===== src/rtl/vend_pkg.sv =====
// Shared state encoding and display-selector codes for the vending controller.
package vend_pkg;

  typedef enum logic [2:0] {
    ST_IDLE      = 3'd0,
    ST_CONFIG    = 3'd1,
    ST_SALE      = 3'd2,
    ST_DISPENSE  = 3'd3,
    ST_FLASH     = 3'd4,
    ST_DISPENSE2 = 3'd5,
    ST_CHANGE    = 3'd6
  } vend_state_e;

  localparam logic [2:0] DISP_IDLE   = 3'b001;
  localparam logic [2:0] DISP_CFG    = 3'b010;
  localparam logic [2:0] DISP_SALE   = 3'b011;
  localparam logic [2:0] DISP_CHANGE = 3'b100;
  localparam logic [2:0] DISP_VEND   = 3'b101;
  localparam logic [2:0] DISP_FLASH  = 3'b110;

  function automatic logic is_timed(input vend_state_e s);
    return (s == ST_DISPENSE) || (s == ST_FLASH) || (s == ST_DISPENSE2);
  endfunction

endpackage


===== src/rtl/vend_phase_timer.sv =====
// Phase counter: clr forces zero, tc flags the last cycle (count DISP_CYCLES-1) of a phase.
module vend_phase_timer #(
  parameter int DISP_CYCLES = 1000
) (
  input  logic clk,
  input  logic rst,
  input  logic clr,
  output logic tc
);

  localparam int TW = (DISP_CYCLES > 1) ? $clog2(DISP_CYCLES) : 1;

  logic [TW-1:0] cnt_q, cnt_d;

  always_comb begin
    cnt_d = clr ? '0 : cnt_q + TW'(1);
  end

  assign tc = (cnt_q == TW'(DISP_CYCLES - 1));

  always_ff @(posedge clk) begin
    if (rst) cnt_q <= '0;
    else     cnt_q <= cnt_d;
  end

endmodule


===== src/rtl/vend_ctrl_fsm.sv =====
// Vending controller: config, coin credit, timed dispense/flash, change.
// Change return (change_valid/change_amt, credit clear) only when VEND_CHANGE_EN is defined.
module vend_ctrl_fsm
  import vend_pkg::*;
#(
  parameter int N_ITEMS     = 4,
  parameter int CREDIT_W    = 8,
  parameter int DISP_CYCLES = 1000,
  parameter int DEF_PRICE   = 50,
  localparam int IW         = $clog2(N_ITEMS)
) (
  input  logic                clk,
  input  logic                rst,
  input  logic                cfg_mode,
  input  logic                cancel,
  input  logic [IW-1:0]       item_sel,
  input  logic                price_we,
  input  logic [CREDIT_W-1:0] price_in,
  input  logic                coin_valid,
  input  logic [CREDIT_W-1:0] coin_val,
  input  logic                vend_req,
  output logic [2:0]          disp_code,
  output logic [CREDIT_W-1:0] credit,
  output logic [CREDIT_W-1:0] price_out,
  output logic                dispense_valid,
  output logic [IW-1:0]       dispense_item,
  output logic                coin_reject,
  output logic                vend_deny,
  output logic                change_valid,
  output logic [CREDIT_W-1:0] change_amt
);

  vend_state_e         state_q, state_d;
  logic [CREDIT_W-1:0] credit_q, credit_d;
  logic [CREDIT_W-1:0] price_q [N_ITEMS];
  logic [IW-1:0]       item_q, item_d;
  logic                rej_q, rej_d;
  logic                deny_q, deny_d;
  logic                price_wr;
  logic                tmr_clr, tmr_tc;
  logic                sel_ok;
  logic [CREDIT_W-1:0] sel_price;
  logic [CREDIT_W:0]   coin_sum;
  logic                coin_fits;

  // Non-existent products read as the maximum price and can never be bought.
  assign sel_ok    = (int'(item_sel) < N_ITEMS);
  assign sel_price = sel_ok ? price_q[item_sel] : '1;
  assign price_out = sel_price;
  assign coin_sum  = {1'b0, credit_q} + {1'b0, coin_val};
  assign coin_fits = ~coin_sum[CREDIT_W];

  vend_phase_timer #(
    .DISP_CYCLES(DISP_CYCLES)
  ) u_timer (
    .clk(clk),
    .rst(rst),
    .clr(tmr_clr),
    .tc (tmr_tc)
  );

  // Coins are accepted only in IDLE (which starts a sale) and SALE; anywhere else they bounce.
  always_comb begin
    state_d  = state_q;
    credit_d = credit_q;
    item_d   = item_q;
    rej_d    = 1'b0;
    deny_d   = 1'b0;
    price_wr = 1'b0;
    case (state_q)
      ST_IDLE: begin
        if (cfg_mode) begin
          state_d = ST_CONFIG;
          rej_d   = coin_valid;
        end else if (coin_valid) begin
          state_d = ST_SALE;
          if (coin_fits) credit_d = coin_sum[CREDIT_W-1:0];
          else           rej_d    = 1'b1;
        end
      end
      ST_CONFIG: begin
        rej_d    = coin_valid;
        price_wr = price_we && sel_ok;
        if (cancel)         state_d = ST_IDLE;
        else if (!cfg_mode) state_d = ST_SALE;
      end
      ST_SALE: begin
        if (cancel) begin
          state_d = ST_CHANGE;
          rej_d   = coin_valid;
        end else if (coin_valid) begin
          if (coin_fits) credit_d = coin_sum[CREDIT_W-1:0];
          else           rej_d    = 1'b1;
        end else if (cfg_mode && (credit_q == '0)) begin
          state_d = ST_CONFIG;
        end else if (vend_req) begin
          if (sel_ok && (credit_q >= sel_price)) begin
            state_d  = ST_DISPENSE;
            credit_d = credit_q - sel_price;
            item_d   = item_sel;
          end else begin
            deny_d = 1'b1;
          end
        end
      end
      ST_DISPENSE: begin
        rej_d = coin_valid;
        if (tmr_tc) state_d = ST_FLASH;
      end
      ST_FLASH: begin
        rej_d = coin_valid;
        if (tmr_tc) state_d = ST_DISPENSE2;
      end
      ST_DISPENSE2: begin
        rej_d = coin_valid;
        if (tmr_tc) state_d = ST_CHANGE;
      end
      ST_CHANGE: begin
        rej_d   = coin_valid;
        state_d = ST_IDLE;
`ifdef VEND_CHANGE_EN
        credit_d = '0;
`endif
      end
      default: begin
        state_d  = ST_IDLE;
        credit_d = '0;
        item_d   = '0;
      end
    endcase
    tmr_clr = (state_d != state_q) || !is_timed(state_q);
  end

  always_comb begin
    disp_code      = DISP_IDLE;
    dispense_valid = 1'b0;
    change_valid   = 1'b0;
    change_amt     = '0;
    case (state_q)
      ST_IDLE:      disp_code = DISP_IDLE;
      ST_CONFIG:    disp_code = DISP_CFG;
      ST_SALE:      disp_code = DISP_SALE;
      ST_DISPENSE: begin
        disp_code      = DISP_VEND;
        dispense_valid = 1'b1;
      end
      ST_FLASH:     disp_code = DISP_FLASH;
      ST_DISPENSE2: begin
        disp_code      = DISP_VEND;
        dispense_valid = 1'b1;
      end
      ST_CHANGE: begin
        disp_code = DISP_CHANGE;
`ifdef VEND_CHANGE_EN
        change_valid = 1'b1;
        change_amt   = credit_q;
`endif
      end
      default:      disp_code = DISP_IDLE;
    endcase
  end

  assign credit        = credit_q;
  assign dispense_item = item_q;
  assign coin_reject   = rej_q;
  assign vend_deny     = deny_q;

  always_ff @(posedge clk) begin
    if (rst) begin
      state_q  <= ST_IDLE;
      credit_q <= '0;
      item_q   <= '0;
      rej_q    <= 1'b0;
      deny_q   <= 1'b0;
      for (int i = 0; i < N_ITEMS; i++) price_q[i] <= CREDIT_W'(DEF_PRICE);
    end else begin
      state_q  <= state_d;
      credit_q <= credit_d;
      item_q   <= item_d;
      rej_q    <= rej_d;
      deny_q   <= deny_d;
      if (price_wr) price_q[item_sel] <= price_in;
    end
  end

endmodule


===== config.mk =====
export PLATFORM = asap7
export DESIGN_NAME = vend_ctrl_fsm
export DESIGN_NICKNAME = d
export VERILOG_FILES = /design/src/rtl/vend_pkg.sv /design/src/rtl/vend_phase_timer.sv /design/src/rtl/vend_ctrl_fsm.sv
export SDC_FILE = /design/constraint.sdc
export NUM_CORES = 1
export LEC_CHECK = 0
export BUFFER_PORTS_ARGS = -buffer_cell BUFx2_ASAP7_75t_R
export CORE_ASPECT_RATIO = 1.5
export CORE_MARGIN = 3
export CORE_UTILIZATION = 64
export CORNER = WC
export DETAILED_ROUTE_END_ITERATION = 8
export GPL_TIMING_DRIVEN = 0
export PLACE_DENSITY = 0.94
export SLEW_MARGIN = 20
export SYNTH_ARGS = -nofsm -noshare
export SYNTH_HDL_FRONTEND = slang
export SYNTH_SLANG_ARGS = --single-unit

===== constraint.sdc =====
# times in ps, capacitances in fF
create_clock -name clk -period 1410 [get_ports clk]
set_clock_uncertainty 5 [all_clocks]
set_input_delay 70.5 -clock clk [delete_from_list [all_inputs] [get_ports clk]]
set_output_delay 70.5 -clock clk [all_outputs]
set_load 3 [all_outputs]

==> impl_summary.txt, run 1 <==
----------------------------------------------------
[Outcome]
  Outcome ... complete, no violations

[Die]
  Count of pins on the block boundary ... 58
  Die Y ... between 15 and 20 microns
  Row count ... 42
  Core area ... between 80 and 90 sq um
  Area of the die ... between 200 and 250 sq um
  Initial standard-cell utilization of the core ... around 67%
  DIE WIDTH ... between 10 and 15 microns

[Synthesis]
  Netlist cell types ... 40
  Average footprint of a synthesized cell ... 0.1194 sq um
  Sequential area share after synthesis ... between 20 and 30%
  Number of warnings reported in the yosys synthesis log ... 1
  Share of the synthesized area in the top cell type ... roughly 28%
  Gate count of the mapped netlist ... 494
  Cell area after technology mapping ... about 59 sq um
  Proportion of synthesized flip-flops having asynchronous set or reset ... 0%
  Library cell occupying the most area in the post-synthesis netlist ... DFFHQNx1
  Most used flip-flop cell after synthesis ... DFFHQNx1
  Synthesized flop and latch total ... 57
  Cells taking the most area after synthesis ... DFFHQNx1, BUFx2, OA211x2, OA21x2, AO21x1

[Timing]
  Final worst path period share ... about 50%
  Max transition margin ... around 64%
  Final TNS setup ... 0 ps
  Final count of hold timing violations ... 0
  Tmin final ... between 700 and 800 ps
  Slew @ Worst Pin ... 115.9 ps
  Worst Slack Setup Final ... slightly above 700 ps
  Peak clock frequency supported by timing ... around 1400 MHz
  Unrepaired setup endpoints after global routing ... no
  Number of failing setup endpoints in the final timing report ... 0
  Number of slew-limit violations in the final report ... 0
  Hold slack ... roughly 13 ps

[Critical path]
  Start-to-end type of the worst setup path ... reg -> reg
  Arrival time worst endpoint ... 781 ps
  Maximum fanout count along the critical path ... 7
  Required time reported for the critical path endpoint ... between 1000 and 1500 ps
  Critical path startpoint category ... flop
  Endpoint class of the critical path ... flop

[GRT]
  First-pass GRT wire length ... a little over 2 mm
  Total overflow reported by the global router ... 0
  Number of global-route vias before repair ... 4,262
  Maximum number of pins on one net before global-route repair ... 11
  Total routing usage reported by global routing ... roughly 6.2%

[Drt]
  Vias per inst ... roughly 7.1
  Initial DRC Count ... around 130
  Residual DRC count ... 0
  Via Count ... 4,598
  Count of TritonRoute iterations in the first routing pass ... 4
  DRT antenna net count ... 0
  Post-Route WL ... about 1.3 mm
  Per-cell routed wire length ... between 2 and 2.5 microns

[Power and ir drop]
  Clock network fraction of total power ... 19.0%
  Switching share of power ... 34.94%
  Portion of total power attributed to sequential cells ... between 30% and 40%
  Power density over the cells ... 2038 nW/um^2
  Leakage power of the design ... between 0.8 and 0.9 uW
  Peak supply drop ... roughly 0.00079 V
  Net load switching power ... ~47 uW
  Part of the total power dissipated in combinational logic ... approximately 48%
  Total Power Consumption ... between 100 and 150 uW
  Design internal power ... just under 90 uW

[Cells and area]
  Synthesis-to-layout area growth ... 12.91%
  Commonest non-fill, non-tap cell in the layout ... BUFx2
  # diodes ... 0
  Top library cells by usage in the layout, fill and taps aside ... BUFx2, INVx1, DFFHQNx1
  Net count reported at finish ... just under 600
  Fraction of final layout cells sized beyond drive strength 1 ... 42.70%

[Run]
  Max-cap violations ... 0

[CTS]
  Clock slew at reported path FFs ... 31 ps
  Clock Tree Root ... BUFx4
  CTS tree ... built
  Number of gates resized after cts ... 0
  Clock sink count ... 57
  TritonCTS Buffers ... 9
  Largest buffer count on any clock path ... 2
  Skew-Pair Late Insertion Delay ... roughly 90 ps
  H-tree depth reported by CTS ... 3
  Post-CTS Setup Inserts ... 0
  Hold buffer count at CTS ... 0

[Placed design]
  Pre-CTS setup slack ... roughly 710 ps
  Input/output buffers ... 47
  Half-perimeter wire length of the detailed placement result ... ~1.0 mm
  Global placement routability congestion ... 0.6005

[Worst hold path]
  Worst Hold Class ... in -> reg

----------------------------------------------------
==> cell type report <==
type	instances	area, sq um
Multi-Input combinational cell	318	35.06
Clock buffer	13	1.385
Sequential cell	57	16.62
Fill cell	444	21.61
Tap cell	84	2.449
Buffer	53	4.374
Timing Repair Buffer	47	3.426
Inverter	65	2.858
Tie cell	9	0.3937
==> synth_stat cells (6+ instances only) <==
master and number:
DFFHQNx1 57, AOI21x1 11, BUFx3 6, AND3x1 18
XNOR2x2 15, INVx1 64, AO21x1 32, OA21x2 28
OR2x2 13, NAND2x1 26, OAI21x1 12, MAJx2 7
AO22x1 8, OR3x1 24, BUFx2 44, AND2x2 18
OA211x2 27, XOR2x2 8, NOR2x1 19, AO32x1 13
==> per-layer routing <==
| layer | GRT usage, % | wire, microns |
|---|---|---|
| M2 | 11.75 | 417 |
| M3 | 13.79 | 690 |
| M4 | 2.022 | 129 |
| M5 | 2.378 | 61 |
| M6 | 0 | 0 |
| M7 | 0 | 0 |
==> flip-flops by register name (all words and copies together) (netlist names) <==
| name | cells |
|---|---|
| credit | 8 |
| price_q | 32 |
| u_timer.cnt_q | 10 |
| state_q | 3 |
| coin_reject | 1 |
| vend_deny | 1 |
| dispense_item | 2 |
==> logic make-up after synthesis <==
logic type | Yosys count | share of synthesized area [%]
flops | 57 | 28.19
compound gates | 151 | 29.90
xor+xnor | 23 | 6.256
simple gates | 133 | 20.38
buf+inv | 118 | 12.27
other cells | 1 | 0.07418
fa+ha+maj | 11 | 2.943
==> final timing paths <==
| kind | end | startpoint | slack (ps) | cells past startpoint |
|---|---|---|---|---|
| worst max-delay path | credit[7]$_SDFFE_PP0P_ | credit[0]$_SDFFE_PP0P_ | 706 | 15 |
| worst min-delay path | price_q[3][3]$_DFFE_PP_ | price_in[3] | 13 | 2 |
| worst max register to register | credit[7]$_SDFFE_PP0P_ | credit[0]$_SDFFE_PP0P_ | 706 | 15 |
| worst min register to register | price_q[3][5]$_DFFE_PP_ | price_q[3][5]$_DFFE_PP_ | 76 | 1 |
==> critical path, cell delays in order, from the launching register on <==
cell	delay, ps
DFFHQNx1	75
BUFx2	46
INVx1	22
AND2x2	36
FAx1	55
INVx1	30
MAJx2	52
MAJx2	47
FAx1	49
MAJx2	59
MAJx2	39
NAND2x1	13
AO21x1	32
OA211x2	53
OR3x1	48
OA31x2	38
==> power groups by stage <==
stage	combinational (uW)	clock (uW)	sequential, uW
after floorplan	55.0	0	45.4
after detailed placement	65.0	0	45.7
final	65.6	25.8	44.2
after global routing	68.3	27.1	44.4
after CTS	65.2	25.9	44.2
after global placement	64.2	0	45.6
==> stage by stage <==
stage / instances / instance area, sq um / utilization (%)
floorplan: 502 / 59.31 / -
global placement: 633 / 65.19 / 73.93
detailed placement: 633 / 65.19 / 73.93
CTS: 646 / 66.57 / 75.50
global route: 646 / 66.57 / 75.50
finish: 646 / 66.57 / 75.50
Note: power is estimated with default switching activity, not from simulation.
==> inputs of run 2 (changes only) <==
CORE_UTILIZATION = 53   (was 64)
PLACE_DENSITY = 0.84   (was 0.94)
clock period = 595 ps   (was 1410 ps; I/O delays follow)
==> run 2 against run 1 <==
The flow now finishes with violations (negative setup slack). Sequential cell count is the same. Core utilization fell by 8.4 points. Worst hold slack got worse by 7.9 ps. Fmax up 9.0%. Sequential power is 140% higher. Critical path depth unchanged. Global-route usage decreased by 0.35 points. Setup slack got worse by 760 ps. Final cell count up 8.5%. Routed wire length is 8.0% higher. Total power rose to 2.7 times the previous value. Critical endpoint unchanged.
==> impl_summary.txt, run 2 (synthesized netlist as in run 1, its figures left out) <==
----------------------------------------------------
[Die]
  Row count ... 46
  Count of pins on the block boundary ... 58
  DIE WIDTH ... roughly 15 microns
  Die Y ... between 15 and 20 microns
  Core area ... approximately 110 sq um
  Initial standard-cell utilization of the core ... between 50% and 60%
  Area of the die ... approximately 280 sq um

[Drt]
  Per-cell routed wire length ... about 2 microns
  Residual DRC count ... 0
  Via Count ... between 4,000 and 5,000
  DRT antenna net count ... 0
  Post-Route WL ... between 1 and 1.5 mm
  Initial DRC Count ... 95
  Vias per inst ... ~7
  Count of TritonRoute iterations in the first routing pass ... 4

[Cells and area]
  Post-layout instance area ... approximately 70 sq um
  Net count reported at finish ... approximately 630
  Top library cells by usage in the layout, fill and taps aside ... BUFx2, INVx1, DFFHQNx1
  Fillers ... roughly 560
  Flip-flop count of the largest register, all copies and words added ... 32
  Synthesis-to-layout area growth ... 21.27%
  Register with the most flip-flops ... price_q
  Fraction of final layout cells sized beyond drive strength 1 ... between 40 and 50%
  # diodes ... 0
  Number of standard cells in the layout, taps in and fillers out ... between 700 and 800
  Commonest non-fill, non-tap cell in the layout ... BUFx2

[Critical path]
  CP peak stage delay ... 85 ps
  Critical path, cell by cell ... BUFx6f > INVx4 > AND2x4 > FAx1 > INVx1 > MAJx2 > MAJx2 > FAx1 > MAJx2 > BUFx6f > OR4x1 > AO21x1 > OA211x2 > OR3x1 > OA31x2
  Required time reported for the critical path endpoint ... 679 ps
  Arrival time worst endpoint ... between 700 and 800 ps
  Endpoint class of the critical path ... flop
  Maximum fanout count along the critical path ... 3
  Most repeated library cell on the critical path ... MAJx2
  Cell with the biggest individual delay on the critical path ... DFFHQNx1
  Start-to-end type of the worst setup path ... reg -> reg
  Critical path startpoint category ... flop

[Outcome]
  Outcome ... complete, but fails checks
  Violations in the final reports ... negative setup slack

[Power and ir drop]
  Leakage power of the design ... 0.9428 uW
  Power density over the cells ... 5028 nW/um^2
  Peak supply drop ... between 0.0015 and 0.002 V

[Placed design]
  Pre-CTS setup slack ... -79.12 ps
  # placed instances ... about 640
  Global placement routability congestion ... ~0.57
  Input/output buffers ... 47
  Total cell area at the placement stage ... roughly 66 sq um
  Half-perimeter wire length of the detailed placement result ... ~1.1 mm

[GRT]
  Total overflow reported by the global router ... 0
  First-pass GRT wire length ... between 2 and 2.5 mm
  Total routing usage reported by global routing ... 5.883%
  Maximum number of pins on one net before global-route repair ... 11
  Number of global-route vias before repair ... between 4,000 and 5,000

[Timing]
  Max transition margin ... between 60% and 70%
  Tmin final ... 645.2 ps
  Worst Slack Setup Final ... -50.19 ps
  Number of failing setup endpoints in the final timing report ... 10
  Unrepaired setup endpoints after global routing ... yes
  Slew @ Worst Pin ... ~110 ps
  Number of slew-limit violations in the final report ... 0
  Peak clock frequency supported by timing ... between 1500 and 2000 MHz
  Final count of hold timing violations ... 0
  Final worst path period share ... 108.4%

[CTS]
  Clock sink count ... 57
  TritonCTS Buffers ... 9
  CTS tree ... built
  Clock slew at reported path FFs ... 32 ps
  Skew-Pair Late Insertion Delay ... ~90 ps
  H-tree depth reported by CTS ... 3
  Clock Tree Root ... BUFx4
  Largest buffer count on any clock path ... 2

[Worst hold path]
  Worst Hold Class ... in -> reg

[Run]
  Max-cap violations ... 0

----------------------------------------------------
run 2: cell count changes in the layout (fill, tap and decap cells not counted), moves of 3 or more:
cell,change
BUFx2,+34
BUFx3,+6
BUFx6f,+4
INVx1,-3
run 2: worst paths after layout:
path | from | endpoint | slack (ps) | cells after the start
max | credit[0]$_SDFFE_PP0P_ | credit[7]$_SDFFE_PP0P_ | -50 | 15
min | cancel | state_q[2]$_SDFF_PP0_ | 5 | 4
max reg2reg | credit[0]$_SDFFE_PP0P_ | credit[7]$_SDFFE_PP0P_ | -50 | 15
min reg2reg | price_q[3][5]$_DFFE_PP_ | price_q[3][5]$_DFFE_PP_ | 77 | 1
run 2: timing repair:
item / 4_1_cts / 5_1_grt
hold endpoints to repair: 33 / 1
setup buffers: 19 / 10
resized for setup: 14 / 9
setup endpoints to repair: 8 / 10
hold buffers: 23 / 1
pin swaps: 18 / 12
run 2: final cells by class:
cell class	instances	area [sq um]	share of cell area, %
repair buffers	97	7.377	10.32
plain buffers	47	4.010	5.608
flip-flops and latches	57	16.62	23.25
multi-input cells	318	35.40	49.51
clock inverters	2	0.1750	0.2447
tie cells	9	0.3937	0.5506
well taps	92	2.683	3.752
inverters	65	2.931	4.099
clock buffers	14	1.910	2.671
run 2: metal layers:
layer / vias to the layer above / track usage, % / routed length (microns) / part of all wire, %
M7: - / 0.1015 / 2 / 0.14
M6: 2 / 0 / 0 / 0
M5: 2 / 2.590 / 76 / 5.4
M4: 68 / 1.675 / 126 / 9.0
M3: 315 / 13.34 / 759 / 54
M2: 2561 / 10.53 / 437 / 31
M1: 1887 / - / - / -
run 2: worst max-delay path, delay by kind of cell, from the launching register on:
kind	cells	cell delay (ps)
fa+ha+maj	5	200
simple gates	3	132
compound gates	3	124
buf+inv	4	98
flops	1	85
run 2: through the flow:
step | power (uW) | hold slack [ps] | utilization [%] | TNS [ps]
final | 359.5 | 5.023 | 67.05 | -250.5
after global routing | 369.2 | 3.729 | 67.05 | -374.4
after CTS | 354.9 | 0.1288 | 66.61 | -202.6
after detailed placement | 262.0 | 69.88 | 61.48 | -579.6
after global placement | 260.6 | 68.92 | 61.48 | -560.0
after floorplan | 237.8 | 36.20 | - | -67.23
run 2: report_power, final:
group	internal [uW]	switching [uW]
logic	87.5	83.3
clock network	49.3	34.5
registers	99.6	4.38
==> inputs of run 3 (changes only) <==
clock period = 580 ps   (was 595 ps; I/O delays follow)
==> run 3 against run 2 <==
Clock-buffer cell count increased by 1. Final cell count down 1.4%. Critical path type unchanged. Global-route usage about the same. Via count decreased by 1.4%. Worst hold slack got worse by 0.94 ps. Setup slack got worse by 5.0 ps. Sequential share of layout area is 0.18 points higher. The flow still finishes with violations (negative setup slack). Register-to-register slack got worse by 5 ps. Clock power rose by 19%. First-iteration DRC count is 13% higher.
==> impl_summary.txt, run 3 (synthesized netlist as in run 1, its figures left out) <==
----------------------------------------------------
[Cells and area]
  Synthesis-to-layout area growth ... 20.33%
  Fraction of final layout cells sized beyond drive strength 1 ... between 40% and 50%
  Commonest non-fill, non-tap cell in the layout ... BUFx2
  Register with the most flip-flops ... price_q
  Top library cells by usage in the layout, fill and taps aside ... BUFx2, INVx1, DFFHQNx1
  # diodes ... 0
  Net count reported at finish ... between 600 and 700
  Flip-flop count of the largest register, all copies and words added ... 32

[Drt]
  M3 wire length ... 714 microns
  M4 routed wirelength ... between 100 and 150 microns
  Post-Route WL ... about 1.4 mm
  Length of routed wiring on M2 ... 445 microns
  DRT antenna net count ... 0
  Initial DRC Count ... 107
  Residual DRC count ... 0
  Per-cell routed wire length ... 1.964 microns
  Vias per inst ... 6.896
  Via Count ... approximately 4,800
  Count of TritonRoute iterations in the first routing pass ... 4

[CTS]
  H-tree depth reported by CTS ... 3
  Clock sink count ... 57
  TritonCTS Buffers ... 9
  Clock Tree Root ... BUFx4
  CTS tree ... built
  Largest buffer count on any clock path ... 2
  Clock slew at reported path FFs ... between 30 and 40 ps
  Skew-Pair Late Insertion Delay ... 91 ps

[Critical path]
  Critical path launch point ... credit[0]$_SDFFE_PP0P_
  Number of cells on the worst reg-to-reg path ... 15
  FF-to-FF End ... credit[7]$_SDFFE_PP0P_
  Arrival time worst endpoint ... between 700 and 800 ps
  Critical path startpoint category ... flop
  Source of the worst register-to-register timing path ... credit[0]$_SDFFE_PP0P_
  Required time reported for the critical path endpoint ... between 600 and 700 ps
  Reg2Reg Setup Slack ... -55 ps
  Maximum fanout count along the critical path ... 3
  Start-to-end type of the worst setup path ... reg -> reg
  Endpoint class of the critical path ... flop

[Timing]
  Final TNS setup ... -227.2 ps
  Worst Slack Setup Final ... -55.16 ps
  Unrepaired setup endpoints after global routing ... yes
  Number of failing setup endpoints in the final timing report ... 8
  Tmin final ... ~640 ps
  Peak clock frequency supported by timing ... 1574 MHz
  Number of slew-limit violations in the final report ... 0
  Final count of hold timing violations ... 0
  Max transition margin ... between 60% and 70%
  Final worst path period share ... 109.5%
  Slew @ Worst Pin ... 113.2 ps

[Die]
  Count of pins on the block boundary ... between 50 and 60
  Die Y ... around 19 microns
  Initial standard-cell utilization of the core ... a little under three fifths
  Row count ... 46
  Area of the die ... between 200 and 300 sq um
  Core area ... ~110 sq um
  DIE WIDTH ... roughly 15 microns

[Worst hold path]
  Worst Hold Path EP ... state_q[2]$_SDFF_PP0_
  Startpoint of the tightest hold check path ... cancel
  Worst Hold Class ... in -> reg
  Worst hold path depth ... 4

[GRT]
  Total overflow reported by the global router ... 0
  First-pass GRT wire length ... 2.140 mm
  Total routing usage reported by global routing ... ~5.9%
  Number of global-route vias before repair ... roughly 4,500
  Maximum number of pins on one net before global-route repair ... 11

[Power and ir drop]
  Leakage power of the design ... 0.9342 uW
  Peak supply drop ... 0.001608 V
  Power density over the cells ... roughly 5400 nW/um^2

[Run]
  Max-cap violations ... 0

[Placed design]
  Global placement routability congestion ... 0.5666
  Pre-CTS setup slack ... -99.33 ps
  Half-perimeter wire length of the detailed placement result ... 1.064 mm
  Input/output buffers ... 47

[Outcome]
  Outcome ... complete, but fails checks
  Violations in the final reports ... negative setup slack

----------------------------------------------------
-- run 3: per-layer routing --
metal | vias to the layer above | track usage (%) | share of wire [%]
M6 | 0 | 0 | 0
M4 | 84 | 1.661 | 8.8
M1 | 1867 | - | -
M2 | 2511 | 11.17 | 33
M7 | - | 0 | 0
M5 | 0 | 2.335 | 5.7
M3 | 303 | 13.17 | 53
-- run 3: how the worst max path moves through the flow --
| stage | end | cells past startpoint |
|---|---|---|
| after floorplan | credit[7]$_SDFFE_PP0P_ | 15 |
| after global placement | credit[7]$_SDFFE_PP0P_ | 15 |
| after detailed placement | credit[7]$_SDFFE_PP0P_ | 15 |
| after CTS | credit[7]$_SDFFE_PP0P_ | 15 |
| after global routing | credit[7]$_SDFFE_PP0P_ | 15 |
| final | credit[7]$_SDFFE_PP0P_ | 15 |
-- run 3: final cells by class --
class	count	area, sq um
clock buffer	15	2.391
tie	9	0.3937
tap	92	2.683
multi-input combinational	318	35.34
clock inverter	1	0.07290
buffer	52	4.447
fill	578	35.69
inverter	65	2.916
sequential	57	16.62
timing repair buffer	82	6.080
-- run 3: timing repair --
action | 4_1_cts | 5_1_grt
gates resized for setup | 5 | 0
hold endpoints to repair | 33 | 0
endpoints found under the setup margin | 8 | 8
setup buffers | 15 | 2
pin swaps | 18 | 9
hold buffers | 19 | 0
-- run 3: power breakdown --
part / internal (uW) / leakage [uW] / total, uW / switching [uW]
Sequential: 102 / 0.155 / 107 / 4.48
Clock: 64.3 / 0.0470 / 99.8 / 35.5
Combinational: 88.0 / 0.732 / 174 / 84.8
-- run 3: worst max-delay path, cell delays in order, from the launching register on --
cell and delay [ps]:
DFFHQNx1 83, BUFx6f 31, INVx4 9, AND2x4 27, FAx1 42, INVx1 26
MAJx2 49, MAJx2 46, FAx1 43, MAJx2 55, MAJx2 38, NAND2x1 12
AO21x1 31, OA211x2 53, OR3x1 47, OA31x2 38
-- run 3: metrics by stage --
step	instance area, sq um	std cells	hold slack (ps)	total power, uW	utilization [%]
after global placement	65.67	641	68.00	268.2	61.58
after detailed placement	65.67	641	68.52	270.3	61.58
after CTS	70.82	690	1.302	377.5	66.41
after floorplan	59.56	502	35.45	244.7	-
final	70.95	691	4.082	380.2	66.53
after global routing	70.95	691	0.3185	391.8	66.53
